Note: the PDK is modified. The flow below ran on IHP SG13G2 with a modified .lib file, in which the cells' delays, pin capacitances and power were randomly rescaled. The results are therefore not those of the original IHP SG13G2. The other PDK files (.lef, .gds, wire RC) are unchanged.

[config.mk]
export PLATFORM = ihp-sg13g2
export DESIGN_NAME = rr_arb_64b
export DESIGN_NICKNAME = d
export VERILOG_FILES = /design/src/rtl/rr_arb_64b.sv
export SDC_FILE = /design/constraint.sdc
export NUM_CORES = 1
export LEC_CHECK = 0
export BUFFER_PORTS_ARGS = -buffer_cell sg13g2_buf_1
export CAP_MARGIN = 10
export CORE_UTILIZATION = 60
export CTS_CLUSTER_DIAMETER = 150
export DETAILED_ROUTE_END_ITERATION = 10
export GPL_ROUTABILITY_DRIVEN = 0
export LIB_FILES = /design/modified/sg13g2_stdcell_typ_1p20V_25C.lib
export PLACE_DENSITY = 0.85
export SLEW_MARGIN = 0
export SYNTH_ARGS = -nofsm -noshare
export SYNTH_HDL_FRONTEND = slang
export SYNTH_SLANG_ARGS = --single-unit
[constraint.sdc]
create_clock -name clk_i -period 4 [get_ports clk_i]
set_clock_uncertainty 0.1 [all_clocks]
set_input_delay 0.8 -clock clk_i [delete_from_list [all_inputs] [get_ports clk_i]]
set_output_delay 0.8 -clock clk_i [all_outputs]
set_load 0.02 [all_outputs]
[src/rtl/rr_arb_64b.sv]
// rr_arb_64b: round-robin arbiter for up to 64 requesters.
// Lowest-index search is hierarchical (8 groups of 8). A rotating pointer masks
// the search for fairness. The grant is registered and one-hot, and it is held
// until done_i arrives, the owner drops its request, or the optional MAX_HOLD
// limit expires.
module rr_arb_64b #(
    parameter int unsigned MAX_HOLD = 256
) (
    input  logic        clk_i,
    input  logic        rst_i,
    input  logic        en_i,
    input  logic [63:0] req_i,
    input  logic        done_i,
    output logic [63:0] gnt_o,
    output logic        gnt_vld_o,
    output logic [5:0]  gnt_id_o,
    output logic        timeout_o
);

    typedef enum logic [0:0] {StIdle, StGrant} state_e;

    // Last hcnt value of an allowed grant; unused when MAX_HOLD is 0.
    localparam logic [15:0] HoldLast = (MAX_HOLD == 0) ? 16'd0 : 16'(MAX_HOLD - 1);
    localparam logic        HoldOn   = (MAX_HOLD != 0);

    state_e      state_q;
    logic [5:0]  ptr_q;
    logic [15:0] hcnt_q;
    logic [63:0] gnt_q;
    logic [5:0]  gnt_id_q;
    logic        gnt_vld_q;
    logic        timeout_q;

    logic [63:0] mask;
    logic [6:0]  m_res;
    logic [6:0]  r_res;
    logic [5:0]  win;
    logic        owner_req;
    logic        hold_hit;
    logic        release_c;
    logic        limit_only;

    // Lowest set index of v: returns {found, group[2:0], bit[2:0]}.
    function automatic logic [6:0] lowest(input logic [63:0] v);
        logic [7:0]      grp_any;
        logic [7:0][2:0] grp_idx;
        logic [2:0]      gsel;
        for (int g = 0; g < 8; g++) begin
            grp_any[g] = |v[g*8 +: 8];
            grp_idx[g] = 3'd0;
            for (int b = 7; b >= 0; b--) begin
                if (v[g*8 + b]) grp_idx[g] = 3'(b);
            end
        end
        gsel = 3'd0;
        for (int g = 7; g >= 0; g--) begin
            if (grp_any[g]) gsel = 3'(g);
        end
        return {|grp_any, gsel, grp_idx[gsel]};
    endfunction

    // Winner selection and release decode.
    always_comb begin
        mask       = 64'hFFFF_FFFF_FFFF_FFFF << ptr_q;
        m_res      = lowest(req_i & mask);
        r_res      = lowest(req_i);
        // Fall back to the unmasked search when nothing sits at or above ptr.
        win        = m_res[6] ? m_res[5:0] : r_res[5:0];
        owner_req  = req_i[gnt_id_q];
        hold_hit   = HoldOn && (hcnt_q == HoldLast);
        release_c  = done_i || !owner_req || hold_hit;
        limit_only = hold_hit && !done_i && owner_req;
    end

    // Arbitration FSM with registered outputs.
    always_ff @(posedge clk_i or posedge rst_i) begin
        if (rst_i) begin
            state_q   <= StIdle;
            ptr_q     <= 6'd0;
            hcnt_q    <= 16'd0;
            gnt_q     <= 64'd0;
            gnt_id_q  <= 6'd0;
            gnt_vld_q <= 1'b0;
            timeout_q <= 1'b0;
        end else begin
            timeout_q <= 1'b0;
            unique case (state_q)
                StIdle: begin
                    if (en_i && |req_i) begin
                        gnt_q     <= 64'd1 << win;
                        gnt_id_q  <= win;
                        gnt_vld_q <= 1'b1;
                        ptr_q     <= win + 6'd1;  // wraps 63 -> 0
                        hcnt_q    <= 16'd0;
                        state_q   <= StGrant;
                    end
                end
                StGrant: begin
                    if (hcnt_q != 16'hFFFF) hcnt_q <= hcnt_q + 16'd1;
                    if (release_c) begin
                        gnt_q     <= 64'd0;
                        gnt_vld_q <= 1'b0;
                        timeout_q <= limit_only;
                        state_q   <= StIdle;
                    end
                end
                default: state_q <= StIdle;
            endcase
        end
    end

    assign gnt_o     = gnt_q;
    assign gnt_vld_o = gnt_vld_q;
    assign gnt_id_o  = gnt_id_q;
    assign timeout_o = timeout_q;

endmodule

[ihp-sg13g2_excerpts/config.mk]
# Excerpt of ihp-sg13g2/config.mk
# A value set with ?= is a default, which the design's own settings replace.
export DONT_USE_CELLS += \
sg13g2_lgcp_1 \
sg13g2_sighold \
sg13g2_slgcp_1 \
sg13g2_dfrbp_2
export CORE_MARGIN ?= 17.5
export PLACE_DENSITY ?= 0.65
export MIN_ROUTING_LAYER    ?= Metal2
export MAX_ROUTING_LAYER    ?= Metal5
[ihp-sg13g2_excerpts/tech.lef]
# Excerpt of ihp-sg13g2/lef/sg13g2_tech.lef
LAYER Metal1
  TYPE ROUTING ;
  DIRECTION HORIZONTAL ;
  PITCH 0.42 ;
  WIDTH 0.16 ;
END Metal1
LAYER Metal2
  TYPE ROUTING ;
  DIRECTION VERTICAL ;
  PITCH 0.48 ;
  WIDTH 0.20 ;
END Metal2
LAYER Metal3
  TYPE ROUTING ;
  DIRECTION HORIZONTAL ;
  PITCH 0.42 ;
  WIDTH 0.20 ;
END Metal3
LAYER Metal4
  TYPE ROUTING ;
  DIRECTION VERTICAL ;
  PITCH 0.48 ;
  WIDTH 0.20 ;
END Metal4
LAYER Metal5
  TYPE ROUTING ;
  DIRECTION HORIZONTAL ;
  PITCH 0.42 ;
  WIDTH 0.20 ;
END Metal5
# Excerpt of ihp-sg13g2/lef/sg13g2_stdcell.lef
SITE CoreSite
  CLASS CORE ;
  SIZE 0.48 BY 3.78 ;
END CoreSite
[ihp-sg13g2_excerpts/setRC.tcl]
# Excerpt of ihp-sg13g2/setRC.tcl
# kohm/um and pF/um, for estimates until the routed wires are extracted.
set_layer_rc -layer Metal2 -resistance 2.53519E-03 -capacitance 1.69121E-04
set_layer_rc -layer Metal3 -resistance 1.54329E-03 -capacitance 1.82832E-04
set_layer_rc -layer Metal4 -resistance 6.31424E-04 -capacitance 1.66454E-04
set_layer_rc -layer Metal5 -resistance 6.84051E-04 -capacitance 8.57431E-05
set_wire_rc -signal -resistance 2.07259E-03 -capacitance 1.73072E-04
set_wire_rc -clock -resistance 2.48603E-03 -capacitance 1.44812E-04
[ihp-sg13g2_excerpts/modified/cells.lib]
/* Modified .lib (not the original IHP SG13G2 values) */
/* Excerpt of the modified library that the flow read. Cells: for some kinds of gate, the type with
   the most total area after synthesis (run 1). Some cells of the worst setup path after layout (run
   1) are included. Delay tables are given for some arcs of that path, cut to the rows and columns
   near its slews and loads. Where several tables fit an arc's edges, the slowest sets its delay;
   tables that set no delay on this path are left out. Further tables are examples, with their first
   few index points only. Other cells, attributes and tables are omitted. */
/* /design/modified/sg13g2_stdcell_typ_1p20V_25C.lib (modified) */
library (sg13g2_stdcell_typ_1p20V_25C) {
  delay_model : table_lookup;
  capacitive_load_unit (1,pf);
  leakage_power_unit : "1pW";
  time_unit : "1ns";
  voltage_unit : "1V";
  nom_voltage : 1.2;
  power_lut_template (POWER_7x7ds1) {
    variable_1 : input_transition_time;
    variable_2 : total_output_net_capacitance;
  }
  lu_table_template (TIMING_DELAY_7x7ds1) {
    variable_1 : input_net_transition;
    variable_2 : total_output_net_capacitance;
  }
  power_lut_template (passive_POWER_7x1ds1) {
    variable_1 : input_transition_time;
  }
  cell (sg13g2_a21o_1) {
    area : 12.7008;
    pin (X) {
      direction : "output";
      function : "((A1*A2)+B1)";
      timing () {
        related_pin : "B1";
        timing_sense : positive_unate;
        timing_type : combinational;
        when : "(A1 * !A2)";
        cell_fall (TIMING_DELAY_7x7ds1) {
          index_1 ("0.0186, 0.0966, 0.174, 0.3294");
          index_2 ("0.001, 0.0234");
          values ( \
            "0.104563, 0.179513", \
            "0.142158, 0.217541", \
            "0.169543, 0.246688", \
            "0.209714, 0.289571" \
          );
        }
      }
    }
    pin (A1) {
      direction : "input";
      capacitance : 0.00225559;
    }
    pin (A2) {
      direction : "input";
      capacitance : 0.00233009;
    }
    pin (B1) {
      direction : "input";
      capacitance : 0.00218425;
    }
  }
  cell (sg13g2_a21oi_1) {
    area : 9.072;
    cell_leakage_power : 65.2519;
    pin (Y) {
      direction : "output";
      function : "!((A1*A2)+B1)";
    }
    pin (A1) {
      direction : "input";
      capacitance : 0.00250155;
    }
    pin (A2) {
      direction : "input";
      capacitance : 0.00253108;
    }
    pin (B1) {
      direction : "input";
      capacitance : 0.00238898;
    }
  }
  cell (sg13g2_and2_1) {
    area : 9.072;
    cell_leakage_power : 70.1811;
    pin (X) {
      direction : "output";
      function : "(A*B)";
    }
    pin (A) {
      direction : "input";
      capacitance : 0.00233916;
    }
    pin (B) {
      direction : "input";
      capacitance : 0.00233323;
    }
  }
  cell (sg13g2_and3_1) {
    area : 12.7008;
    pin (X) {
      direction : "output";
      function : "(A*B*C)";
      timing () {
        related_pin : "C";
        timing_sense : positive_unate;
        timing_type : combinational;
        cell_fall (TIMING_DELAY_7x7ds1) {
          index_1 ("0.0186, 0.0966");
          index_2 ("0.001, 0.0234");
          values ( \
            "0.0801848, 0.148257", \
            "0.124814, 0.19372" \
          );
        }
      }
    }
    pin (A) {
      direction : "input";
      capacitance : 0.00233286;
    }
    pin (B) {
      direction : "input";
      capacitance : 0.00231326;
    }
    pin (C) {
      direction : "input";
      capacitance : 0.00232068;
    }
  }
  cell (sg13g2_buf_1) {
    area : 7.2576;
    cell_leakage_power : 79.4282;
    pin (X) {
      direction : "output";
      function : "A";
      timing () {
        related_pin : "A";
        timing_sense : positive_unate;
        timing_type : combinational;
        cell_fall (TIMING_DELAY_7x7ds1) {
          index_1 ("0.0186, 0.0966");
          index_2 ("0.001, 0.0234");
          values ( \
            "0.0368888, 0.0755237", \
            "0.0598369, 0.0994952" \
          );
        }
      }
    }
    pin (A) {
      direction : "input";
      capacitance : 0.0026029;
    }
  }
  cell (sg13g2_dfrbpq_1) {
    area : 48.9888;
    cell_leakage_power : 245.048;
    pin (Q) {
      direction : "output";
      function : "IQ";
      timing () {
        related_pin : "CLK";
        timing_sense : non_unate;
        timing_type : rising_edge;
        cell_rise (TIMING_DELAY_7x7ds1) {
          index_1 ("0.0186, 0.0966, 0.174");
          index_2 ("0.001, 0.0234, 0.039");
          values ( \
            "0.135991, 0.192754, 0.230439", \
            "0.168678, 0.225941, 0.263727", \
            "0.19101, 0.248168, 0.285944" \
          );
        }
      }
    }
    pin (CLK) {
      direction : "input";
      capacitance : 0.00293586;
      internal_power () {
        rise_power (passive_POWER_7x1ds1) {
          index_1 ("0.0186, 0.0966");
          values ( \
            "0.00729089, 0.00703593" \
          );
        }
      }
    }
    pin (D) {
      direction : "input";
      capacitance : 0.0015048;
    }
    pin (RESET_B) {
      direction : "input";
      capacitance : 0.00539186;
    }
    ff (IQ,IQN) {
      clear : "RESET_B'";
      clocked_on : "CLK";
      next_state : "D";
    }
  }
  cell (sg13g2_inv_1) {
    area : 5.4432;
    cell_leakage_power : 23.3112;
    pin (Y) {
      direction : "output";
      function : "!(A)";
      timing () {
        related_pin : "A";
        timing_sense : negative_unate;
        timing_type : combinational;
        cell_rise (TIMING_DELAY_7x7ds1) {
          index_1 ("0.0186, 0.0966, 0.174");
          index_2 ("0.001, 0.0234, 0.039");
          values ( \
            "0.013984, 0.0577299, 0.0871332", \
            "0.0270867, 0.0866177, 0.117193", \
            "0.0336323, 0.1095, 0.143641" \
          );
        }
      }
    }
    pin (A) {
      direction : "input";
      capacitance : 0.00295347;
    }
  }
  cell (sg13g2_mux4_1) {
    area : 38.1024;
    cell_leakage_power : 260.386;
    pin (X) {
      direction : "output";
      function : "(A0*(!S0*!S1))+(A1*(S0*!S1))+(A2*(!S0*S1))+(A3*(S0*S1))";
      timing () {
        related_pin : "A0";
        timing_sense : positive_unate;
        timing_type : combinational;
        cell_rise (TIMING_DELAY_7x7ds1) {
          index_1 ("0.0186, 0.0966");
          index_2 ("0.001, 0.0234, 0.039");
          values ( \
            "0.108619, 0.171568, 0.207092", \
            "0.134652, 0.197708, 0.233245" \
          );
        }
      }
    }
    pin (A0) {
      direction : "input";
      capacitance : 0.00311629;
    }
    pin (A1) {
      direction : "input";
      capacitance : 0.00309091;
    }
    pin (A2) {
      direction : "input";
      capacitance : 0.00311478;
    }
    pin (A3) {
      direction : "input";
      capacitance : 0.00318395;
    }
    pin (S0) {
      direction : "input";
      capacitance : 0.00923863;
    }
    pin (S1) {
      direction : "input";
      capacitance : 0.00562022;
    }
  }
  cell (sg13g2_nand2_1) {
    area : 7.2576;
    cell_leakage_power : 33.3107;
    pin (Y) {
      direction : "output";
      function : "!(A*B)";
      internal_power () {
        related_pin : "B";
        rise_power (POWER_7x7ds1) {
          index_1 ("0.0186, 0.0966, 0.174");
          index_2 ("0.001, 0.0234");
          values ( \
            "0.00178388, 0.0019188", \
            "0.00164437, 0.00179431", \
            "0.00175076, 0.00173792" \
          );
        }
      }
    }
    pin (A) {
      direction : "input";
      capacitance : 0.00251076;
    }
    pin (B) {
      direction : "input";
      capacitance : 0.00259096;
    }
  }
  cell (sg13g2_nand3_1) {
    area : 9.072;
    pin (Y) {
      direction : "output";
      function : "!(A*B*C)";
      timing () {
        related_pin : "C";
        timing_sense : negative_unate;
        timing_type : combinational;
        cell_fall (TIMING_DELAY_7x7ds1) {
          index_1 ("0.0186, 0.0966");
          index_2 ("0.039, 0.0648, 0.108");
          values ( \
            "0.262608, 0.404123, 0.640612", \
            "0.291816, 0.433439, 0.670261" \
          );
        }
      }
    }
    pin (A) {
      direction : "input";
      capacitance : 0.0025054;
    }
    pin (B) {
      direction : "input";
      capacitance : 0.00261826;
    }
    pin (C) {
      direction : "input";
      capacitance : 0.00259188;
    }
  }
  cell (sg13g2_nor2_1) {
    area : 7.2576;
    cell_leakage_power : 32.3402;
    pin (Y) {
      direction : "output";
      function : "!(A+B)";
    }
    pin (A) {
      direction : "input";
      capacitance : 0.00288865;
    }
    pin (B) {
      direction : "input";
      capacitance : 0.00277311;
    }
  }
  cell (sg13g2_nor4_1) {
    area : 10.8864;
    pin (Y) {
      direction : "output";
      function : "!(A+B+C+D)";
      timing () {
        related_pin : "A";
        timing_sense : negative_unate;
        timing_type : combinational;
        cell_rise (TIMING_DELAY_7x7ds1) {
          index_1 ("0.0186, 0.0966, 0.174");
          index_2 ("0.001, 0.0234");
          values ( \
            "0.108918, 0.359646", \
            "0.132691, 0.384153", \
            "0.148531, 0.402303" \
          );
        }
      }
    }
    pin (A) {
      direction : "input";
      capacitance : 0.00283741;
    }
    pin (B) {
      direction : "input";
      capacitance : 0.00285285;
    }
    pin (C) {
      direction : "input";
      capacitance : 0.00282371;
    }
    pin (D) {
      direction : "input";
      capacitance : 0.00269096;
    }
  }
  cell (sg13g2_o21ai_1) {
    area : 9.072;
    cell_leakage_power : 65.8528;
    pin (Y) {
      direction : "output";
      function : "!((A1+A2)*B1)";
      timing () {
        related_pin : "B1";
        timing_sense : negative_unate;
        timing_type : combinational;
        when : "(!A1 * A2)";
        cell_rise (TIMING_DELAY_7x7ds1) {
          index_1 ("0.0186, 0.0966");
          index_2 ("0.001, 0.0234");
          values ( \
            "0.0191342, 0.07582", \
            "0.0364942, 0.107497" \
          );
        }
      }
      internal_power () {
        related_pin : "B1";
        rise_power (POWER_7x7ds1) {
          index_1 ("0.0186, 0.0966, 0.174");
          index_2 ("0.001, 0.0234, 0.039");
          values ( \
            "0.0012946, 0.00168719, 0.00168136", \
            "0.00117737, 0.00150676, 0.00153655", \
            "0.00129071, 0.00139619, 0.00150042" \
          );
        }
      }
    }
    pin (A1) {
      direction : "input";
      capacitance : 0.00374242;
    }
    pin (A2) {
      direction : "input";
      capacitance : 0.00370807;
    }
    pin (B1) {
      direction : "input";
      capacitance : 0.00356269;
    }
  }
  cell (sg13g2_or2_1) {
    area : 9.072;
    cell_leakage_power : 48.2559;
    pin (X) {
      direction : "output";
      function : "(A+B)";
      timing () {
        related_pin : "A";
        timing_sense : positive_unate;
        timing_type : combinational;
        cell_fall (TIMING_DELAY_7x7ds1) {
          index_1 ("0.3294, 0.6408, 1.263");
          index_2 ("0.0234, 0.039, 0.0648");
          values ( \
            "0.233189, 0.268595, 0.324583", \
            "0.279369, 0.315636, 0.371956", \
            "0.342741, 0.380985, 0.438223" \
          );
        }
      }
    }
    pin (A) {
      direction : "input";
      capacitance : 0.00214781;
    }
    pin (B) {
      direction : "input";
      capacitance : 0.00199849;
    }
  }
  cell (sg13g2_xnor2_1) {
    area : 14.5152;
    cell_leakage_power : 103.227;
    pin (Y) {
      direction : "output";
      function : "!(A^B)";
      timing () {
        related_pin : "A";
        timing_sense : non_unate;
        timing_type : combinational;
        cell_rise (TIMING_DELAY_7x7ds1) {
          index_1 ("0.0186, 0.0966, 0.174");
          index_2 ("0.001, 0.0234, 0.039");
          values ( \
            "0.0500444, 0.171502, 0.254239", \
            "0.0753828, 0.201096, 0.284169", \
            "0.0911234, 0.226658, 0.310448" \
          );
        }
      }
    }
    pin (A) {
      direction : "input";
      capacitance : 0.00500339;
    }
    pin (B) {
      direction : "input";
      capacitance : 0.0045286;
    }
  }
}
# results with the modified .lib
======== Word-level counts from Yosys, hierarchy flattened ========
Cells that the tools add are included.
word-level totals
  register bits ........................... 95
  input port bits ......................... 68
  output and inout bits ................... 72
  logic and storage cells ................. 214
operators by class
  $add $sub $neg .......................... 2
  order comparisons ....................... 3
  equality and inequality tests ........... 5
  shift operators ......................... 2
  muxes and demuxes ....................... 165
  bitwise logic cells ..................... 2
  reduce and logical (&&, ||, !) cells .... 28
operators with widths
  operator                                                                       number
  3-bit two-way mux                                                              146
  64-bit two-way mux                                                             2
  64-bit case mux with 2 select lines                                            1
  64-bit OR reduction                                                            2
  8-bit OR reduction                                                             16
  64-bit bitwise AND                                                             1
  1-bit by 6-bit << shifter with 64-bit output (first input constant)            1
  64-bit by 6-bit << shifter with 64-bit output (first input constant)           1
  16-bit two-way mux                                                             2
  16-bit case mux with 2 select lines                                            1
  3-bit binary-select mux with 3-bit select                                      2
  16-bit by 1-bit adder with 16-bit output (second input constant)               1
  16-bit by 8-bit equality test with 1-bit output (second input constant)        1
  16-bit != test (second input constant)                                         1
  3-bit by 4-bit less-than comparator with 1-bit output (second input constant)  2
  6-bit by 7-bit less-than comparator with 1-bit output (second input constant)  1
  1-bit two-way mux                                                              7
  6-bit by 1-bit adder with 6-bit output (second input constant)                 1
  1-bit binary-select mux with 6-bit select                                      1
  6-bit two-way mux                                                              1
  2-bit AND reduction                                                            3
  2-bit by 1-bit != test with 1-bit output (second input constant)               2
  1-bit case mux with 2 select lines                                             2
  1-bit logical AND                                                              3
  other kinds (4)                                                                6

======== Depth between registers and ports, before layout ========
Gate-level depths: netlist (run 1).
  depth after elaboration ................. 17
  gate-level depth with buffers ........... 18
  gate-level depth less buffers ........... 11

======== Worst setup path before layout (run 1) ========
Ideal clock, no wire load.
  path kind ............................... input-to-reg
  start ................................... in req_i[34]
  end ..................................... reg gnt_q[10] (netlist: gnt_o[10])
  library setup time ...................... 0.108 ns
  arrival ................................. 2.265 ns
  setup slack ............................. 1.527 ns
  stages on the path ...................... 13
  buffers on the path ..................... 3
  cell sequence ........................... a21o_1 a221oi_1 nand3_1 buf_2 a21o_1 a21o_1 a221oi_1 a21oi_2 a21oi_2 buf_4 nand3_1 buf_2 o21ai_1
between the ends
  longest elaborated chain between the ends .. 13
  elaborated cells between the ends (all ways) .. 38
ends and longest elaborated chain
  what                                          RTL line  text
  start: declaration                            12        input logic [63:0] req_i,
  64-bit bitwise AND                            65        m_res = lowest(req_i & mask);
  8-bit OR reduction                            49        grp_any[g] = |v[g*8 +: 8];
  3-bit two-way mux (5 in a row)                57        if (grp_any[g]) gsel = 3'(g);
  3-bit binary-select mux with 3-bit select     59        return {|grp_any, gsel, grp_idx[gsel]};
  3-bit two-way mux (implied by the code)       59
  6-bit two-way mux                             68        win = m_res[6] ? m_res[5:0] : r_res[5:0];
  1-bit by 6-bit << shifter with 64-bit output  90        gnt_q <= 64'd1 << win;
  64-bit two-way mux                            89        if (en_i && |req_i) begin
  64-bit case mux with 2 select lines           87        unique case (state_q)
  end signal: assignment                        90
  end: declaration                              29        logic [63:0] gnt_q;
Several ways; a longest one is shown, not always the timed one. The select of a mux whose other input is x is not followed.
A chain may end at the register's enable or synchronous reset.

======== Worst setup path after layout (run 1) ========
  start ................................... in req_i[1]
  end ..................................... reg gnt_q[38] (netlist: gnt_o[38])
between the ends
  longest elaborated chain between the ends .. 9
  elaborated cells between the ends (all ways) .. 28
ends and longest elaborated chain
  what                                                            RTL line
  64-bit bitwise AND                                              65
  8-bit OR reduction / 3-bit two-way mux (equally long branches)  49, 52
  3-bit two-way mux, on equally long branches                     57, 52
  3-bit binary-select mux with 3-bit select                       59
  3-bit two-way mux (implied by the code)                         59
  6-bit two-way mux                                               68
  1-bit by 6-bit << shifter with 64-bit output                    90
  64-bit two-way mux                                              89
  64-bit case mux with 2 select lines                             87
Several ways; a longest one is shown, not always the timed one. The select of a mux whose other input is x is not followed.

======== The excerpt's cells in the synthesized netlist (run 1) ========
cells by type
  library cell      number  area (um^2)
  dfrbpq_1          95      4653.9
  o21ai_1           152     1378.9
  nand2_1           134     972.5
  mux4_1            21      800.2
  a21oi_1           87      789.3
  nand3_1           45      408.2
  nor2_1            51      370.1
  a21o_1            28      355.6
  buf_1             48      348.4
  inv_1             50      272.2
  nor4_1            25      272.2
  and2_1            26      235.9
  or2_1             24      217.7
  and3_1            13      165.1
  xnor2_1           2       29.0
  other types (22)  194     2398.1
  total             995     13667.4

======== Slew, load and delay along the final worst setup path (run 1) ========
With extracted wires. A load is pins plus wire; the timer also models wire resistance, so a delay can differ from the table's value at that load.
launch
  path kind ............................... input-to-reg
  arrival at the input port ............... 0.8000 ns
arc by arc
  library cell  arc      edges         input wire delay (ns)  slew at the input (ns)  output load (pF)  cell delay (ns)  arrival at the output (ns)
  buf_1         A to X   fall to fall  0.0000                 0.0001                  0.0216            0.0665           0.8666
  nor4_1        A to Y   fall to rise  0.0003                 0.0522                  0.0214            0.3479           1.2148
  nand4_1       B to Y   rise to fall  0.0002                 0.3773                  0.0423            0.4952           1.7101
  or2_1         A to X   fall to fall  0.0012                 0.4631                  0.0327            0.2741           1.9854
  a21o_1        B1 to X  fall to fall  0.0002                 0.1134                  0.0175            0.2037           2.1892
  and3_1        C to X   fall to fall  0.0004                 0.0820                  0.0082            0.1384           2.3281
  o21ai_1       B1 to Y  fall to rise  0.0001                 0.0441                  0.0042            0.0336           2.3618
  and2_1        B to X   rise to rise  0.0001                 0.0676                  0.0076            0.1283           2.4901
  or4_1         D to X   rise to rise  0.0000                 0.0515                  0.0275            0.1451           2.6353
  buf_1         A to X   rise to rise  0.0006                 0.1154                  0.0267            0.1145           2.7504
  nand3_1       C to Y   rise to fall  0.0002                 0.0807                  0.0554            0.3744           3.1250
  o21ai_1       A2 to Y  fall to rise  0.0022                 0.4302                  0.0044            0.1371           3.2643
end of the path
  arrival ................................. 3.2643 ns
  required time ........................... 3.9842 ns
  setup slack ............................. 0.7199 ns

# results with the modified .lib
==> flow_results.xml, run 1 <==
<?xml version="1.0" encoding="UTF-8"?>
<metrics>
  <group name="run_status">
    <metric name="status" unit="">complete, but fails checks</metric>
    <metric name="failing_checks" unit="">fanout limit</metric>
  </group>
  <group name="synthesis">
    <metric name="synth_fp_nets" unit="">1063</metric>
    <metric name="synthesis.area_per_instance" unit="sq um">13.7</metric>
    <metric name="yosys_register_bits" unit="">95</metric>
    <metric name="synthDominantCellAreaShare" unit="">0.341</metric>
    <metric name="netlist_instances" unit="">995</metric>
    <metric name="synth-compound-area-share" unit="">0.218</metric>
    <metric name="synth_largest_area_cell" unit="">sg13g2_dfrbpq_1</metric>
    <metric name="synthDistinctLibCells" unit="">37</metric>
    <metric name="synth_simple_gate_area_frac" unit="">0.283</metric>
    <metric name="netlist_area" unit="sq um">13700</metric>
    <metric name="synthMuxAreaShare" unit="">0.0612</metric>
    <metric name="main_combinational_cell_family_by_area_after_synthesis" unit="">simple AND/OR/NAND/NOR gates</metric>
    <metric name="post_synth_most_frequent_cells" unit="">152 x sg13g2_o21ai_1, 134 x sg13g2_nand2_1, 95 x sg13g2_dfrbpq_1, 87 x sg13g2_a21oi_1, 51 x sg13g2_nor2_1</metric>
    <metric name="synthXorXnorAreaFrac" unit="">0.00212</metric>
    <metric name="count_of_yosys_warnings_during_synthesis" unit="">1</metric>
    <metric name="synth_seq_area_share" unit="">0.341</metric>
    <metric name="count_leader_synth" unit="">sg13g2_o21ai_1</metric>
    <metric name="synth.top_cells.by_area" unit="">sg13g2_dfrbpq_1 34%, sg13g2_o21ai_1 10%, sg13g2_nand2_1 7.1%, sg13g2_mux4_1 5.9%, sg13g2_a21oi_1 5.8%</metric>
    <metric name="dominantRegCellSynth" unit="">sg13g2_dfrbpq_1</metric>
  </group>
  <group name="grt">
    <metric name="grt-ovfl-total" unit="">0</metric>
    <metric name="grt_max_degree" unit="">17</metric>
    <metric name="grt_pass1_vias" unit="">7848</metric>
    <metric name="groute.usage.overall" unit="">0.135</metric>
    <metric name="antenna_found_initial" unit="">0</metric>
    <metric name="grt_pass1_wl" unit="microns">53700</metric>
  </group>
  <group name="detailed_routing">
    <metric name="vias_post_dr" unit="">8092</metric>
    <metric name="post-route-drc-count" unit="">0</metric>
    <metric name="drt_first_pass_iters" unit="">5</metric>
    <metric name="wirelength" unit="microns">35000</metric>
    <metric name="final_antenna_net_count" unit="">0</metric>
    <metric name="metal2_length" unit="microns">16600</metric>
    <metric name="top_layer_used" unit="">Metal5</metric>
    <metric name="wire_length_per_cell_after_detailed_routing" unit="microns">31.0</metric>
    <metric name="detailroute.wirelength.metal3" unit="microns">16300</metric>
    <metric name="dr_wl_metal4" unit="microns">2000</metric>
    <metric name="avgViaCountPerCell" unit="">7.17</metric>
    <metric name="dr.first_iter.drc_count" unit="">778</metric>
  </group>
  <group name="timing">
    <metric name="setup_total_negative_slack" unit="ns">0</metric>
    <metric name="whs" unit="ns">0.139</metric>
    <metric name="pins_over_their_fanout_limit" unit="">1</metric>
    <metric name="worst-slew-pin-transition" unit="ns">0.463</metric>
    <metric name="timing.final.hold_violations" unit="">0</metric>
    <metric name="max-slew-margin-rel" unit="">0.815</metric>
    <metric name="final-max-slew-violation-count" unit="">0</metric>
    <metric name="rsz0062_at_grt" unit="">false</metric>
    <metric name="clock.fmax" unit="MHz">305</metric>
    <metric name="setup_viol" unit="">0</metric>
    <metric name="worst_slack" unit="ns">0.720</metric>
    <metric name="finalWorstPathRequiredPeriod" unit="ns">3.28</metric>
    <metric name="final.period_utilization" unit="">0.820</metric>
  </group>
  <group name="setup_path">
    <metric name="reg2reg_to" unit="">gnt_o[38]</metric>
    <metric name="cpMaxStageDelayCell" unit="">sg13g2_nand4_1</metric>
    <metric name="endpoint" unit="">gnt_o[38]</metric>
    <metric name="critPathMaxFanout" unit="">8</metric>
    <metric name="timing.reg2reg.worst_path_depth" unit="">14</metric>
    <metric name="worst_path_bufs_invs" unit="">2</metric>
    <metric name="timing.critical_path.slowest_cell_delay" unit="ns">0.50</metric>
    <metric name="ordered_cell_list_for_the_critical_path" unit="">buf_1 -&gt; nor4_1 -&gt; nand4_1 -&gt; or2_1 -&gt; a21o_1 -&gt; and3_1 -&gt; o21ai_1 -&gt; and2_1 -&gt; or4_1 -&gt; buf_1 -&gt; nand3_1 -&gt; o21ai_1</metric>
    <metric name="r2r_slack" unit="ns">0.83</metric>
    <metric name="startpoint_of_the_worst_setup_timing_path" unit="">req_i[1]</metric>
    <metric name="endpoint_kind" unit="">register</metric>
    <metric name="setup.worst_path.class" unit="">input pin to register</metric>
    <metric name="path_delay_family" unit="">simple AND/OR/NAND/NOR gates</metric>
    <metric name="worst_ep_arrival_time" unit="ns">3.26</metric>
    <metric name="regToRegStartpoint" unit="">ptr_q[2]</metric>
    <metric name="worst_ep_required_time" unit="ns">3.98</metric>
    <metric name="worst_setup_path_start_kind" unit="">input pin</metric>
    <metric name="cp.depth" unit="">12</metric>
  </group>
  <group name="final_layout">
    <metric name="diodes" unit="">0</metric>
    <metric name="layout-drive-gt1-share" unit="">0.0257</metric>
    <metric name="final.fill_count" unit="">1107</metric>
    <metric name="fin_nets" unit="">1198</metric>
    <metric name="final_cells" unit="">1129</metric>
    <metric name="synthToLayoutAreaGrowth" unit="%">9.08</metric>
  </group>
  <group name="die">
    <metric name="start_util" unit="">0.617</metric>
    <metric name="floorplan.die.width" unit="microns">186</metric>
    <metric name="ioPinCount" unit="">140</metric>
    <metric name="tap-cell-count" unit="">0</metric>
    <metric name="design.core.area" unit="sq um">22100</metric>
    <metric name="placementRows" unit="">39</metric>
    <metric name="dieHeight" unit="microns">186</metric>
    <metric name="design.die.area" unit="sq um">34600</metric>
  </group>
  <group name="cts">
    <metric name="post_cts.repair.setup_buffers" unit="">0</metric>
    <metric name="holdBufCountCts" unit="">0</metric>
    <metric name="clock_path_buffers" unit="">2</metric>
    <metric name="cts_resized" unit="">0</metric>
    <metric name="cts_tree" unit="">done</metric>
    <metric name="htree_num_levels" unit="">4</metric>
    <metric name="worstSkewPairLatency" unit="ns">0.22</metric>
    <metric name="cts_sinks" unit="">95</metric>
    <metric name="cts-buffers-inserted" unit="">17</metric>
    <metric name="clock_pin_transition_on_the_worst_setup_and_hold_timing_paths" unit="ns">0.02</metric>
    <metric name="cts.root.buffer_cell" unit="">sg13g2_buf_8</metric>
  </group>
  <group name="placed_design">
    <metric name="place.detailed.instances" unit="">1111</metric>
    <metric name="port_buffers" unit="">139</metric>
    <metric name="placement.setup.worst_slack" unit="ns">0.648</metric>
    <metric name="dp.final_hpwl" unit="microns">27600</metric>
  </group>
  <group name="run">
    <metric name="timing.max_cap.violations" unit="">0</metric>
  </group>
  <group name="power">
    <metric name="powerDensity" unit="nW/um^2">204</metric>
    <metric name="fin_total_pwr" unit="mW">3.04</metric>
    <metric name="static-leakage-power" unit="nW">314</metric>
    <metric name="vdd_drop_max" unit="mV">5.18</metric>
  </group>
  <group name="hold_path">
    <metric name="hp-class" unit="">register to register</metric>
  </group>
</metrics>
-- cell families after synthesis --
group / count (synthesis)
simple gates: 432
mux: 23
buf+inv: 141
flops: 95
compound gates: 302
xor+xnor: 2
-- worst min path at each step --
stage | from | to | slack [ns] | cells past startpoint
after floorplan | hcnt_q[1] | hcnt_q[1] | 0.12 | 1
after global placement | gnt_o[48] | gnt_o[48] | 0.13 | 2
after detailed placement | gnt_o[60] | gnt_o[60] | 0.13 | 2
after CTS | gnt_o[53] | gnt_o[53] | 0.14 | 2
after global routing | gnt_o[5] | gnt_o[5] | 0.15 | 2
final | gnt_o[62] | gnt_o[62] | 0.14 | 2
-- worst reg2reg max path, stage delays in order (launching register included) --
cell             delay [ns]
sg13g2_dfrbpq_1        0.21
sg13g2_buf_1           0.13
sg13g2_buf_1           0.12
sg13g2_buf_1           0.12
sg13g2_or2_1           0.22
sg13g2_o21ai_1         0.11
sg13g2_a221oi_1        0.26
sg13g2_nand3_1         0.29
sg13g2_a21o_1          0.22
sg13g2_a21o_1          0.17
sg13g2_a221oi_1        0.25
sg13g2_a21oi_2         0.14
sg13g2_a21oi_2         0.16
sg13g2_nand3_1         0.40
sg13g2_o21ai_1         0.14
-- cell type report --
| cell class | instances | area [sq um] | area share |
|---|---|---|---|
| Sequential cell | 95 | 4650 | 0.312 |
| Clock buffer | 18 | 758 | 0.0509 |
| Multi-Input combinational cell | 759 | 7720 | 0.518 |
| Timing Repair Buffer | 207 | 1500 | 0.101 |
| Inverter | 50 | 272 | 0.0183 |
-- through the flow --
stage | util | instance area [sq um]
after global placement | 0.639 | 14200
final | 0.673 | 14900
after floorplan | - | 13700
after global routing | 0.673 | 14900
after CTS | 0.673 | 14900
after detailed placement | 0.639 | 14200
-- power breakdown --
group          internal (mW)  total [mW]  switching, mW
Combinational          0.369        1.20          0.830
Clock                  0.491       0.792          0.301
Sequential             0.958        1.05         0.0877
Total                   1.82        3.04           1.22
-- layer usage --
metal   GRT usage  vias to the layer above
Metal5          0                        -
Metal4    0.00169                       18
Metal3      0.221                      382
Metal2      0.326                     3819
Metal1          -                     3873
-- cells in the final DEF, fill, tap and decap left out, types with 21 or more instances in the layout --
master | netlist | final
sg13g2_inv_1 | 50 | 50
sg13g2_dfrbpq_1 | 95 | 95
sg13g2_or2_1 | 24 | 24
sg13g2_mux4_1 | 21 | 21
sg13g2_nor2_1 | 51 | 51
sg13g2_nand2_1 | 134 | 134
sg13g2_nor4_1 | 25 | 25
sg13g2_nor2b_1 | 26 | 26
sg13g2_a21oi_1 | 87 | 87
sg13g2_nand2b_1 | 25 | 25
sg13g2_and2_1 | 26 | 26
sg13g2_o21ai_1 | 152 | 152
sg13g2_buf_1 | 48 | 207
sg13g2_nand3_1 | 45 | 45
sg13g2_a21o_1 | 28 | 28
-- sequential cells by signal (all words and copies together) (netlist names) --
name,count
state_q,1
hcnt_q,16
gnt_id_o,6
gnt_o,64
ptr_q,6
gnt_vld_o,1
timeout_o,1
Power figures use the tool's default switching activity.
==> inputs of run 2 (changes only) <==
--- a/config.mk
+++ b/config.mk
@@ -5,14 +5,15 @@
 export SDC_FILE = /design/constraint.sdc
 export NUM_CORES = 1
 export LEC_CHECK = 0
+export ABC_AREA = 1
 export BUFFER_PORTS_ARGS = -buffer_cell sg13g2_buf_1
 export CAP_MARGIN = 10
-export CORE_UTILIZATION = 60
+export CORE_UTILIZATION = 58
 export CTS_CLUSTER_DIAMETER = 150
 export DETAILED_ROUTE_END_ITERATION = 10
 export GPL_ROUTABILITY_DRIVEN = 0
 export LIB_FILES = /design/modified/sg13g2_stdcell_typ_1p20V_25C.lib
-export PLACE_DENSITY = 0.85
+export PLACE_DENSITY = 0.82
 export SLEW_MARGIN = 0
 export SYNTH_ARGS = -nofsm -noshare
 export SYNTH_HDL_FRONTEND = slang
==> constraint.sdc (replaced) <==
create_clock -name clk_i -period 3.4 [get_ports clk_i]
set_clock_uncertainty 0.1 [all_clocks]
set_input_delay 0.68 -clock clk_i [delete_from_list [all_inputs] [get_ports clk_i]]
set_output_delay 0.68 -clock clk_i [all_outputs]
set_load 0.02 [all_outputs]
# results with the modified .lib
==> run 2 against run 1 <==
Count of clock-buffer cells in the layout unchanged; cell area up 2.4%; die area up 1.3%; total power up 33%; the run still ends with fanout limit unresolved.
==> flow_results.xml, run 2 <==
<?xml version="1.0" encoding="UTF-8"?>
<metrics>
  <group name="final_layout">
    <metric name="diodes" unit="">0</metric>
    <metric name="fin_nets" unit="">1406</metric>
    <metric name="post-route-util" unit="">0.683</metric>
    <metric name="largest_reg_flops" unit="">64</metric>
    <metric name="layout-drive-gt1-share" unit="">0.0898</metric>
    <metric name="stdcell_area" unit="sq um">15300</metric>
    <metric name="register_area" unit="sq um">4650</metric>
    <metric name="layout_common_cells" unit="">269 x sg13g2_nand2_1, 212 x sg13g2_buf_1, 199 x sg13g2_o21ai_1</metric>
    <metric name="leading_cell_type_in_the_layout_fill_and_taps_excluded" unit="">sg13g2_nand2_1</metric>
    <metric name="area_of_the_multi_input_gates" unit="sq um">7380</metric>
    <metric name="final.fill_count" unit="">1229</metric>
    <metric name="synthToLayoutAreaGrowth" unit="%">13.7</metric>
  </group>
  <group name="die">
    <metric name="floorplan.die.width" unit="microns">187</metric>
    <metric name="ioPinCount" unit="">140</metric>
    <metric name="placementRows" unit="">39</metric>
    <metric name="start_util" unit="">0.601</metric>
    <metric name="tap-cell-count" unit="">0</metric>
    <metric name="design.core.area" unit="sq um">22400</metric>
    <metric name="design.die.area" unit="sq um">35000</metric>
    <metric name="dieHeight" unit="microns">187</metric>
  </group>
  <group name="grt">
    <metric name="grt-ovfl-total" unit="">0</metric>
    <metric name="grt_pass1_wl" unit="microns">55000</metric>
    <metric name="grt_max_degree" unit="">17</metric>
    <metric name="groute.usage.overall" unit="">0.137</metric>
    <metric name="antenna_found_initial" unit="">0</metric>
    <metric name="grt_pass1_vias" unit="">8277</metric>
  </group>
  <group name="timing">
    <metric name="timing.final.hold_violations" unit="">0</metric>
    <metric name="max-slew-margin-rel" unit="">0.842</metric>
    <metric name="setup_total_negative_slack" unit="ns">0</metric>
    <metric name="clock.fmax" unit="MHz">388</metric>
    <metric name="final-max-slew-violation-count" unit="">0</metric>
    <metric name="finalWorstPathRequiredPeriod" unit="ns">2.58</metric>
    <metric name="final.period_utilization" unit="">0.759</metric>
    <metric name="rsz0062_at_grt" unit="">false</metric>
    <metric name="worst-slew-pin-transition" unit="ns">0.395</metric>
    <metric name="whs" unit="ns">0.141</metric>
    <metric name="pins_over_their_fanout_limit" unit="">1</metric>
    <metric name="setup_viol" unit="">0</metric>
  </group>
  <group name="placed_design">
    <metric name="placed_cell_area" unit="sq um">14500</metric>
    <metric name="port_buffers" unit="">139</metric>
    <metric name="dp.final_hpwl" unit="microns">29800</metric>
  </group>
  <group name="synthesis">
    <metric name="synthDominantCellAreaShare" unit="">0.347</metric>
    <metric name="dominantRegCellSynth" unit="">sg13g2_dfrbpq_1</metric>
    <metric name="count_leader_synth" unit="">sg13g2_nand2_1</metric>
    <metric name="synth.top_cells.by_area" unit="">sg13g2_dfrbpq_1 35%, sg13g2_nand2_1 15%, sg13g2_o21ai_1 13%, sg13g2_nand3_1 6.8%, sg13g2_inv_1 6.0%</metric>
    <metric name="synth_fp_nets" unit="">1222</metric>
    <metric name="post_synth_most_frequent_cells" unit="">269 x sg13g2_nand2_1, 199 x sg13g2_o21ai_1, 147 x sg13g2_inv_1, 101 x sg13g2_nand3_1, 95 x sg13g2_dfrbpq_1</metric>
    <metric name="synthesis.area_per_instance" unit="sq um">11.6</metric>
    <metric name="synthDistinctLibCells" unit="">29</metric>
    <metric name="synth_seq_area_share" unit="">0.347</metric>
    <metric name="netlist_instances" unit="">1154</metric>
    <metric name="netlist_area" unit="sq um">13400</metric>
    <metric name="synth_largest_area_cell" unit="">sg13g2_dfrbpq_1</metric>
    <metric name="yosys_register_bits" unit="">95</metric>
    <metric name="count_of_yosys_warnings_during_synthesis" unit="">1</metric>
  </group>
  <group name="cts">
    <metric name="cts_sinks" unit="">95</metric>
    <metric name="clock_path_buffers" unit="">2</metric>
    <metric name="worstSkewPairLatency" unit="ns">0.22</metric>
    <metric name="clock_pin_transition_on_the_worst_setup_and_hold_timing_paths" unit="ns">0.02</metric>
    <metric name="post_cts.repair.setup_buffers" unit="">0</metric>
    <metric name="cts.root.buffer_cell" unit="">sg13g2_buf_8</metric>
    <metric name="htree_num_levels" unit="">4</metric>
    <metric name="cts_resized" unit="">0</metric>
    <metric name="holdBufCountCts" unit="">0</metric>
    <metric name="cts-buffers-inserted" unit="">17</metric>
    <metric name="cts_tree" unit="">done</metric>
  </group>
  <group name="detailed_routing">
    <metric name="metal2_length" unit="microns">16900</metric>
    <metric name="vias_post_dr" unit="">8369</metric>
    <metric name="detailroute.wirelength.metal3" unit="microns">16300</metric>
    <metric name="dr.first_iter.drc_count" unit="">630</metric>
    <metric name="final_antenna_net_count" unit="">0</metric>
    <metric name="dr_wl_metal4" unit="microns">2220</metric>
    <metric name="wire_length_per_cell_after_detailed_routing" unit="microns">26.6</metric>
    <metric name="post-route-drc-count" unit="">0</metric>
    <metric name="avgViaCountPerCell" unit="">6.26</metric>
    <metric name="drt_first_pass_iters" unit="">4</metric>
    <metric name="wirelength" unit="microns">35600</metric>
  </group>
  <group name="setup_path">
    <metric name="critical-path-top-cell-by-count" unit="">sg13g2_nand3_1</metric>
    <metric name="worst_setup_path_start_kind" unit="">input pin</metric>
    <metric name="worst_ep_required_time" unit="ns">3.40</metric>
    <metric name="timing.reg2reg.worst_path_depth" unit="">18</metric>
    <metric name="ordered_cell_list_for_the_critical_path" unit="">buf_1 -&gt; nor2_1 -&gt; nand3_1 -&gt; nor2_1 -&gt; and2_1 -&gt; o21ai_1 -&gt; nand2_2 -&gt; inv_2 -&gt; nand2_1 -&gt; inv_1 -&gt; nand3_1 -&gt; nand3_1 -&gt; o21ai_1 -&gt; nand3_1 -&gt; nor2_2 -&gt; nand2_2 -&gt; inv_2 -&gt; nand3_1 -&gt; nor2_2 -&gt; nand3_1 -&gt; o21ai_1</metric>
    <metric name="cpMaxStageDelayCell" unit="">sg13g2_and2_1</metric>
    <metric name="critPathMaxFanout" unit="">7</metric>
    <metric name="endpoint_kind" unit="">register</metric>
    <metric name="timing.critical_path.slowest_cell_delay" unit="ns">0.18</metric>
    <metric name="setup.worst_path.class" unit="">input pin to register</metric>
    <metric name="r2r_slack" unit="ns">0.87</metric>
    <metric name="worst_ep_arrival_time" unit="ns">2.58</metric>
  </group>
  <group name="run">
    <metric name="timing.max_cap.violations" unit="">0</metric>
  </group>
  <group name="power">
    <metric name="powerDensity" unit="nW/um^2">265</metric>
    <metric name="static-leakage-power" unit="nW">293</metric>
    <metric name="vdd_drop_max" unit="mV">9.55</metric>
    <metric name="fin_total_pwr" unit="mW">4.05</metric>
  </group>
  <group name="run_status">
    <metric name="status" unit="">complete, but fails checks</metric>
    <metric name="failing_checks" unit="">fanout limit</metric>
  </group>
  <group name="hold_path">
    <metric name="hp-class" unit="">register to register</metric>
    <metric name="min_delay_path_depth" unit="">2</metric>
  </group>
</metrics>
[run 2: path summary, 6_finish.rpt]
path | start | endpoint
max reg2reg | ptr_q[5] | gnt_o[40]
max in group asynchronous | rst_i | gnt_o[28]
min | gnt_o[1] | gnt_o[1]
min reg2reg | gnt_o[1] | gnt_o[1]
max | req_i[31] | gnt_o[28]
min in group asynchronous | rst_i | gnt_o[4]
[run 2: worst max-delay path, delay by kind of cell]
family                 cells  cell delay [ns]
buffers and inverters      4             0.19
AOI/OAI and AO/OA          3             0.22
and+or+nand+nor           14             1.47
[run 2: layout make-up]
cell class	count	area share
flip-flops and latches	95	0.305
repair buffers	212	0.101
clock buffers	18	0.0497
inverters	163	0.0614
multi-input cells	849	0.483
[run 2: cells by family (layout without fill, tap and decap cells)]
| logic type | after synthesis | in the layout | synth area share |
|---|---|---|---|
| and+or+nand+nor | 580 | 580 | 0.362 |
| AOI/OAI and AO/OA | 269 | 269 | 0.188 |
| DFF | 95 | 95 | 0.347 |
| buffers and inverters | 210 | 393 | 0.104 |
[run 2: per-stage QoR]
| stage | std cells | setup slack (ns) |
|---|---|---|
| finish | 1337 | 0.819 |
| global route | 1337 | 0.657 |
| CTS | 1337 | 0.840 |
| detailed placement | 1319 | 0.629 |
| global placement | 1319 | 0.645 |
| floorplan | 1154 | 1.19 |
[run 2: where the power goes]
part	internal, mW	switching (mW)
sequential	1.14	0.110
clock	0.578	0.344
combinational	0.472	1.40
total	2.19	1.86
[run 2: per-layer routing]
layer,GRT usage,up-vias,share of wire
Metal1,-,4148,-
Metal2,0.329,3816,0.48
Metal3,0.227,386,0.46
Metal4,0.000642,19,0.062
Metal5,0.000409,-,0.0038
==> inputs of run 3 (changes only) <==
--- a/config.mk
+++ b/config.mk
@@ -8,12 +8,12 @@
 export ABC_AREA = 1
 export BUFFER_PORTS_ARGS = -buffer_cell sg13g2_buf_1
 export CAP_MARGIN = 10
-export CORE_UTILIZATION = 58
+export CORE_UTILIZATION = 53
 export CTS_CLUSTER_DIAMETER = 150
 export DETAILED_ROUTE_END_ITERATION = 10
 export GPL_ROUTABILITY_DRIVEN = 0
 export LIB_FILES = /design/modified/sg13g2_stdcell_typ_1p20V_25C.lib
-export PLACE_DENSITY = 0.82
+export PLACE_DENSITY = 0.79
 export SLEW_MARGIN = 0
 export SYNTH_ARGS = -nofsm -noshare
 export SYNTH_HDL_FRONTEND = slang
==> constraint.sdc (replaced) <==
create_clock -name clk_i -period 2.2 [get_ports clk_i]
set_clock_uncertainty 0.1 [all_clocks]
set_input_delay 0.44 -clock clk_i [delete_from_list [all_inputs] [get_ports clk_i]]
set_output_delay 0.44 -clock clk_i [all_outputs]
set_load 0.02 [all_outputs]
# results with the modified .lib
==> run 3 against run 2 <==
The run ends with fanout limit, setup timing unresolved; sequential share of layout area shrank 3.9 points; via count rose by 13%; clock power rose by 55%; first-iteration DRC count up 37%; non-clock buffer count up 256; wire length rose by 12%; cell count up 19%; sequential power is 54% higher; count of clock-buffer cells in the layout unchanged; core utilization increased by 3.0 points; cell area grew 15%; register-to-register slack got worse by 0.89 ns.
==> flow_results.xml, run 3 (synthesis gave the netlist of run 2 again) <==
<?xml version="1.0" encoding="UTF-8"?>
<metrics>
  <group name="setup_path">
    <metric name="worst_ep_arrival_time" unit="ns">2.22</metric>
    <metric name="critPathMaxFanout" unit="">8</metric>
    <metric name="path_delay_family" unit="">simple AND/OR/NAND/NOR gates</metric>
    <metric name="worst_setup_path_start_kind" unit="">register</metric>
    <metric name="timing.reg2reg.worst_path_depth" unit="">24</metric>
    <metric name="r2r_slack" unit="ns">-0.02</metric>
    <metric name="endpoint_kind" unit="">register</metric>
    <metric name="reg2reg_to" unit="">gnt_o[50]</metric>
    <metric name="cp.depth" unit="">24</metric>
    <metric name="timing.critical_path.slowest_cell_delay" unit="ns">0.21</metric>
    <metric name="cpMaxStageDelayCell" unit="">sg13g2_dfrbpq_2</metric>
    <metric name="critical-path-top-cell-by-count" unit="">sg13g2_o21ai_1</metric>
    <metric name="worst_ep_required_time" unit="ns">2.20</metric>
    <metric name="worst_path_bufs_invs" unit="">7</metric>
    <metric name="ordered_cell_list_for_the_critical_path" unit="">nand2_2 -&gt; buf_8 -&gt; nand2_1 -&gt; inv_1 -&gt; o21ai_1 -&gt; nand2_1 -&gt; nand2b_1 -&gt; nor2_2 -&gt; nand2_2 -&gt; o21ai_1 -&gt; nand2_2 -&gt; buf_4 -&gt; buf_4 -&gt; o21ai_1 -&gt; nand2_1 -&gt; inv_1 -&gt; nor2_1 -&gt; o21ai_1 -&gt; nand2_2 -&gt; buf_2 -&gt; nor2_2 -&gt; nand3_1 -&gt; buf_2 -&gt; o21ai_1</metric>
    <metric name="setup.worst_path.class" unit="">register to register</metric>
    <metric name="regToRegStartpoint" unit="">ptr_q[5]</metric>
  </group>
  <group name="detailed_routing">
    <metric name="final_antenna_net_count" unit="">0</metric>
    <metric name="vias_post_dr" unit="">9493</metric>
    <metric name="avgViaCountPerCell" unit="">5.96</metric>
    <metric name="drt_first_pass_iters" unit="">5</metric>
    <metric name="wire_length_per_cell_after_detailed_routing" unit="microns">25.0</metric>
    <metric name="wirelength" unit="microns">39800</metric>
    <metric name="dr.first_iter.drc_count" unit="">860</metric>
    <metric name="post-route-drc-count" unit="">0</metric>
  </group>
  <group name="final_layout">
    <metric name="final.fill_count" unit="">1215</metric>
    <metric name="leading_cell_type_in_the_layout_fill_and_taps_excluded" unit="">sg13g2_buf_1</metric>
    <metric name="fin_nets" unit="">1662</metric>
    <metric name="stdcell_area" unit="sq um">17600</metric>
    <metric name="layout_common_cells" unit="">414 x sg13g2_buf_1, 246 x sg13g2_nand2_1, 199 x sg13g2_o21ai_1</metric>
    <metric name="post-route-util" unit="">0.713</metric>
    <metric name="layout-drive-gt1-share" unit="">0.146</metric>
    <metric name="synthToLayoutAreaGrowth" unit="%">30.7</metric>
    <metric name="diodes" unit="">0</metric>
    <metric name="largest_reg_flops" unit="">64</metric>
  </group>
  <group name="cts">
    <metric name="cts_sinks" unit="">95</metric>
    <metric name="cts_tree" unit="">done</metric>
    <metric name="clock_pin_transition_on_the_worst_setup_and_hold_timing_paths" unit="ns">0.02</metric>
    <metric name="htree_num_levels" unit="">4</metric>
    <metric name="clock_path_buffers" unit="">2</metric>
    <metric name="cts-buffers-inserted" unit="">17</metric>
    <metric name="cts.root.buffer_cell" unit="">sg13g2_buf_8</metric>
    <metric name="worstSkewPairLatency" unit="ns">0.21</metric>
    <metric name="holdBufCountCts" unit="">0</metric>
  </group>
  <group name="die">
    <metric name="placementRows" unit="">41</metric>
    <metric name="floorplan.die.width" unit="microns">194</metric>
    <metric name="ioPinCount" unit="">140</metric>
    <metric name="design.die.area" unit="sq um">37700</metric>
    <metric name="start_util" unit="">0.545</metric>
    <metric name="dieHeight" unit="microns">194</metric>
    <metric name="design.core.area" unit="sq um">24600</metric>
    <metric name="tap-cell-count" unit="">0</metric>
  </group>
  <group name="timing">
    <metric name="worst_slack" unit="ns">-0.0200</metric>
    <metric name="rsz0062_at_grt" unit="">true</metric>
    <metric name="finalWorstPathRequiredPeriod" unit="ns">2.22</metric>
    <metric name="final.period_utilization" unit="">1.01</metric>
    <metric name="clock.fmax" unit="MHz">450</metric>
    <metric name="pins_over_their_fanout_limit" unit="">1</metric>
    <metric name="timing.final.hold_violations" unit="">0</metric>
    <metric name="setup_viol" unit="">5</metric>
    <metric name="max-slew-margin-rel" unit="">0.846</metric>
    <metric name="final-max-slew-violation-count" unit="">0</metric>
    <metric name="worst-slew-pin-transition" unit="ns">0.386</metric>
  </group>
  <group name="run_status">
    <metric name="failing_checks" unit="">fanout limit, setup timing</metric>
    <metric name="status" unit="">complete, but fails checks</metric>
  </group>
  <group name="power">
    <metric name="powerDensity" unit="nW/um^2">396</metric>
    <metric name="static-leakage-power" unit="nW">320</metric>
    <metric name="vdd_drop_max" unit="mV">16.9</metric>
  </group>
  <group name="hold_path">
    <metric name="hold-path-endpoint" unit="">gnt_o[43]</metric>
    <metric name="hold_start" unit="">gnt_o[43]</metric>
    <metric name="hp-class" unit="">register to register</metric>
    <metric name="min_delay_path_depth" unit="">2</metric>
  </group>
  <group name="placed_design">
    <metric name="port_buffers" unit="">139</metric>
    <metric name="placed_cell_area" unit="sq um">16100</metric>
    <metric name="dp.final_hpwl" unit="microns">32100</metric>
  </group>
  <group name="grt">
    <metric name="grt_pass1_wl" unit="microns">58600</metric>
    <metric name="antenna_found_initial" unit="">0</metric>
    <metric name="grt_pass1_vias" unit="">8802</metric>
    <metric name="grt_max_degree" unit="">17</metric>
    <metric name="groute.usage.overall" unit="">0.136</metric>
    <metric name="grt-ovfl-total" unit="">0</metric>
  </group>
  <group name="run">
    <metric name="timing.max_cap.violations" unit="">0</metric>
  </group>
</metrics>
## run 3: worst max path at each step
| stage | startpoint | to |
|---|---|---|
| finish | ptr_q[5] | gnt_o[50] |
| global route | ptr_q[1] | gnt_o[14] |
| CTS | ptr_q[5] | gnt_o[50] |
| detailed placement | req_i[39] | gnt_o[41] |
| global placement | req_i[39] | gnt_o[9] |
| floorplan | req_i[15] | gnt_o[0] |
## run 3: per-stage QoR
| stage | cells | total power, mW | setup WS, ns | TNS [ns] | hold WS (ns) |
|---|---|---|---|---|---|
| 3_5_place_dp | 1519 | 5.01 | -0.180 | -7.85 | 0.137 |
| 6_report | 1593 | 6.95 | -0.0200 | -0.0767 | 0.140 |
| 5_1_grt | 1593 | 7.32 | -0.129 | -4.18 | 0.150 |
| 4_1_cts | 1541 | 6.51 | 0.00397 | 0 | 0.142 |
| 3_3_place_gp | 1519 | 4.96 | -0.144 | -5.17 | 0.136 |
| 2_1_floorplan | 1154 | 3.86 | 0.230 | 0 | 0.139 |
## run 3: repair_timing
| action | CTS | global route |
|---|---|---|
| setup buffers | 4 | 53 |
| endpoints found under the setup margin | 13 | 75 |
| hold endpoints to repair | 0 | 0 |
| pin swaps | 4 | 68 |
| resized for setup | 5 | 65 |
## run 3: cell type report
cell class	count	area, sq um	area share
Clock buffer	18	758	0.0432
Inverter	163	943	0.0537
Multi-Input combinational cell	849	7570	0.431
Sequential cell	95	4660	0.266
Timing Repair Buffer	468	3620	0.206
## run 3: power by group
part / switching (mW) / internal [mW]
sequential: 0.159 / 1.77
combinational: 2.49 / 1.10
clock: 0.540 / 0.893
## run 3: worst min-delay path, cell delays in order, from the launching register on
cell,delay (ns)
sg13g2_dfrbpq_1,0.14
sg13g2_nand2_1,0.04
sg13g2_o21ai_1,0.03
## run 3: per-layer routing
metal	vias up	global-route usage	wire length (microns)	share of wire
Metal5	-	0	72	0.0018
Metal4	14	0.00449	3770	0.095
Metal3	620	0.225	17700	0.44
Metal2	4195	0.323	18300	0.46
Metal1	4664	-	-	-
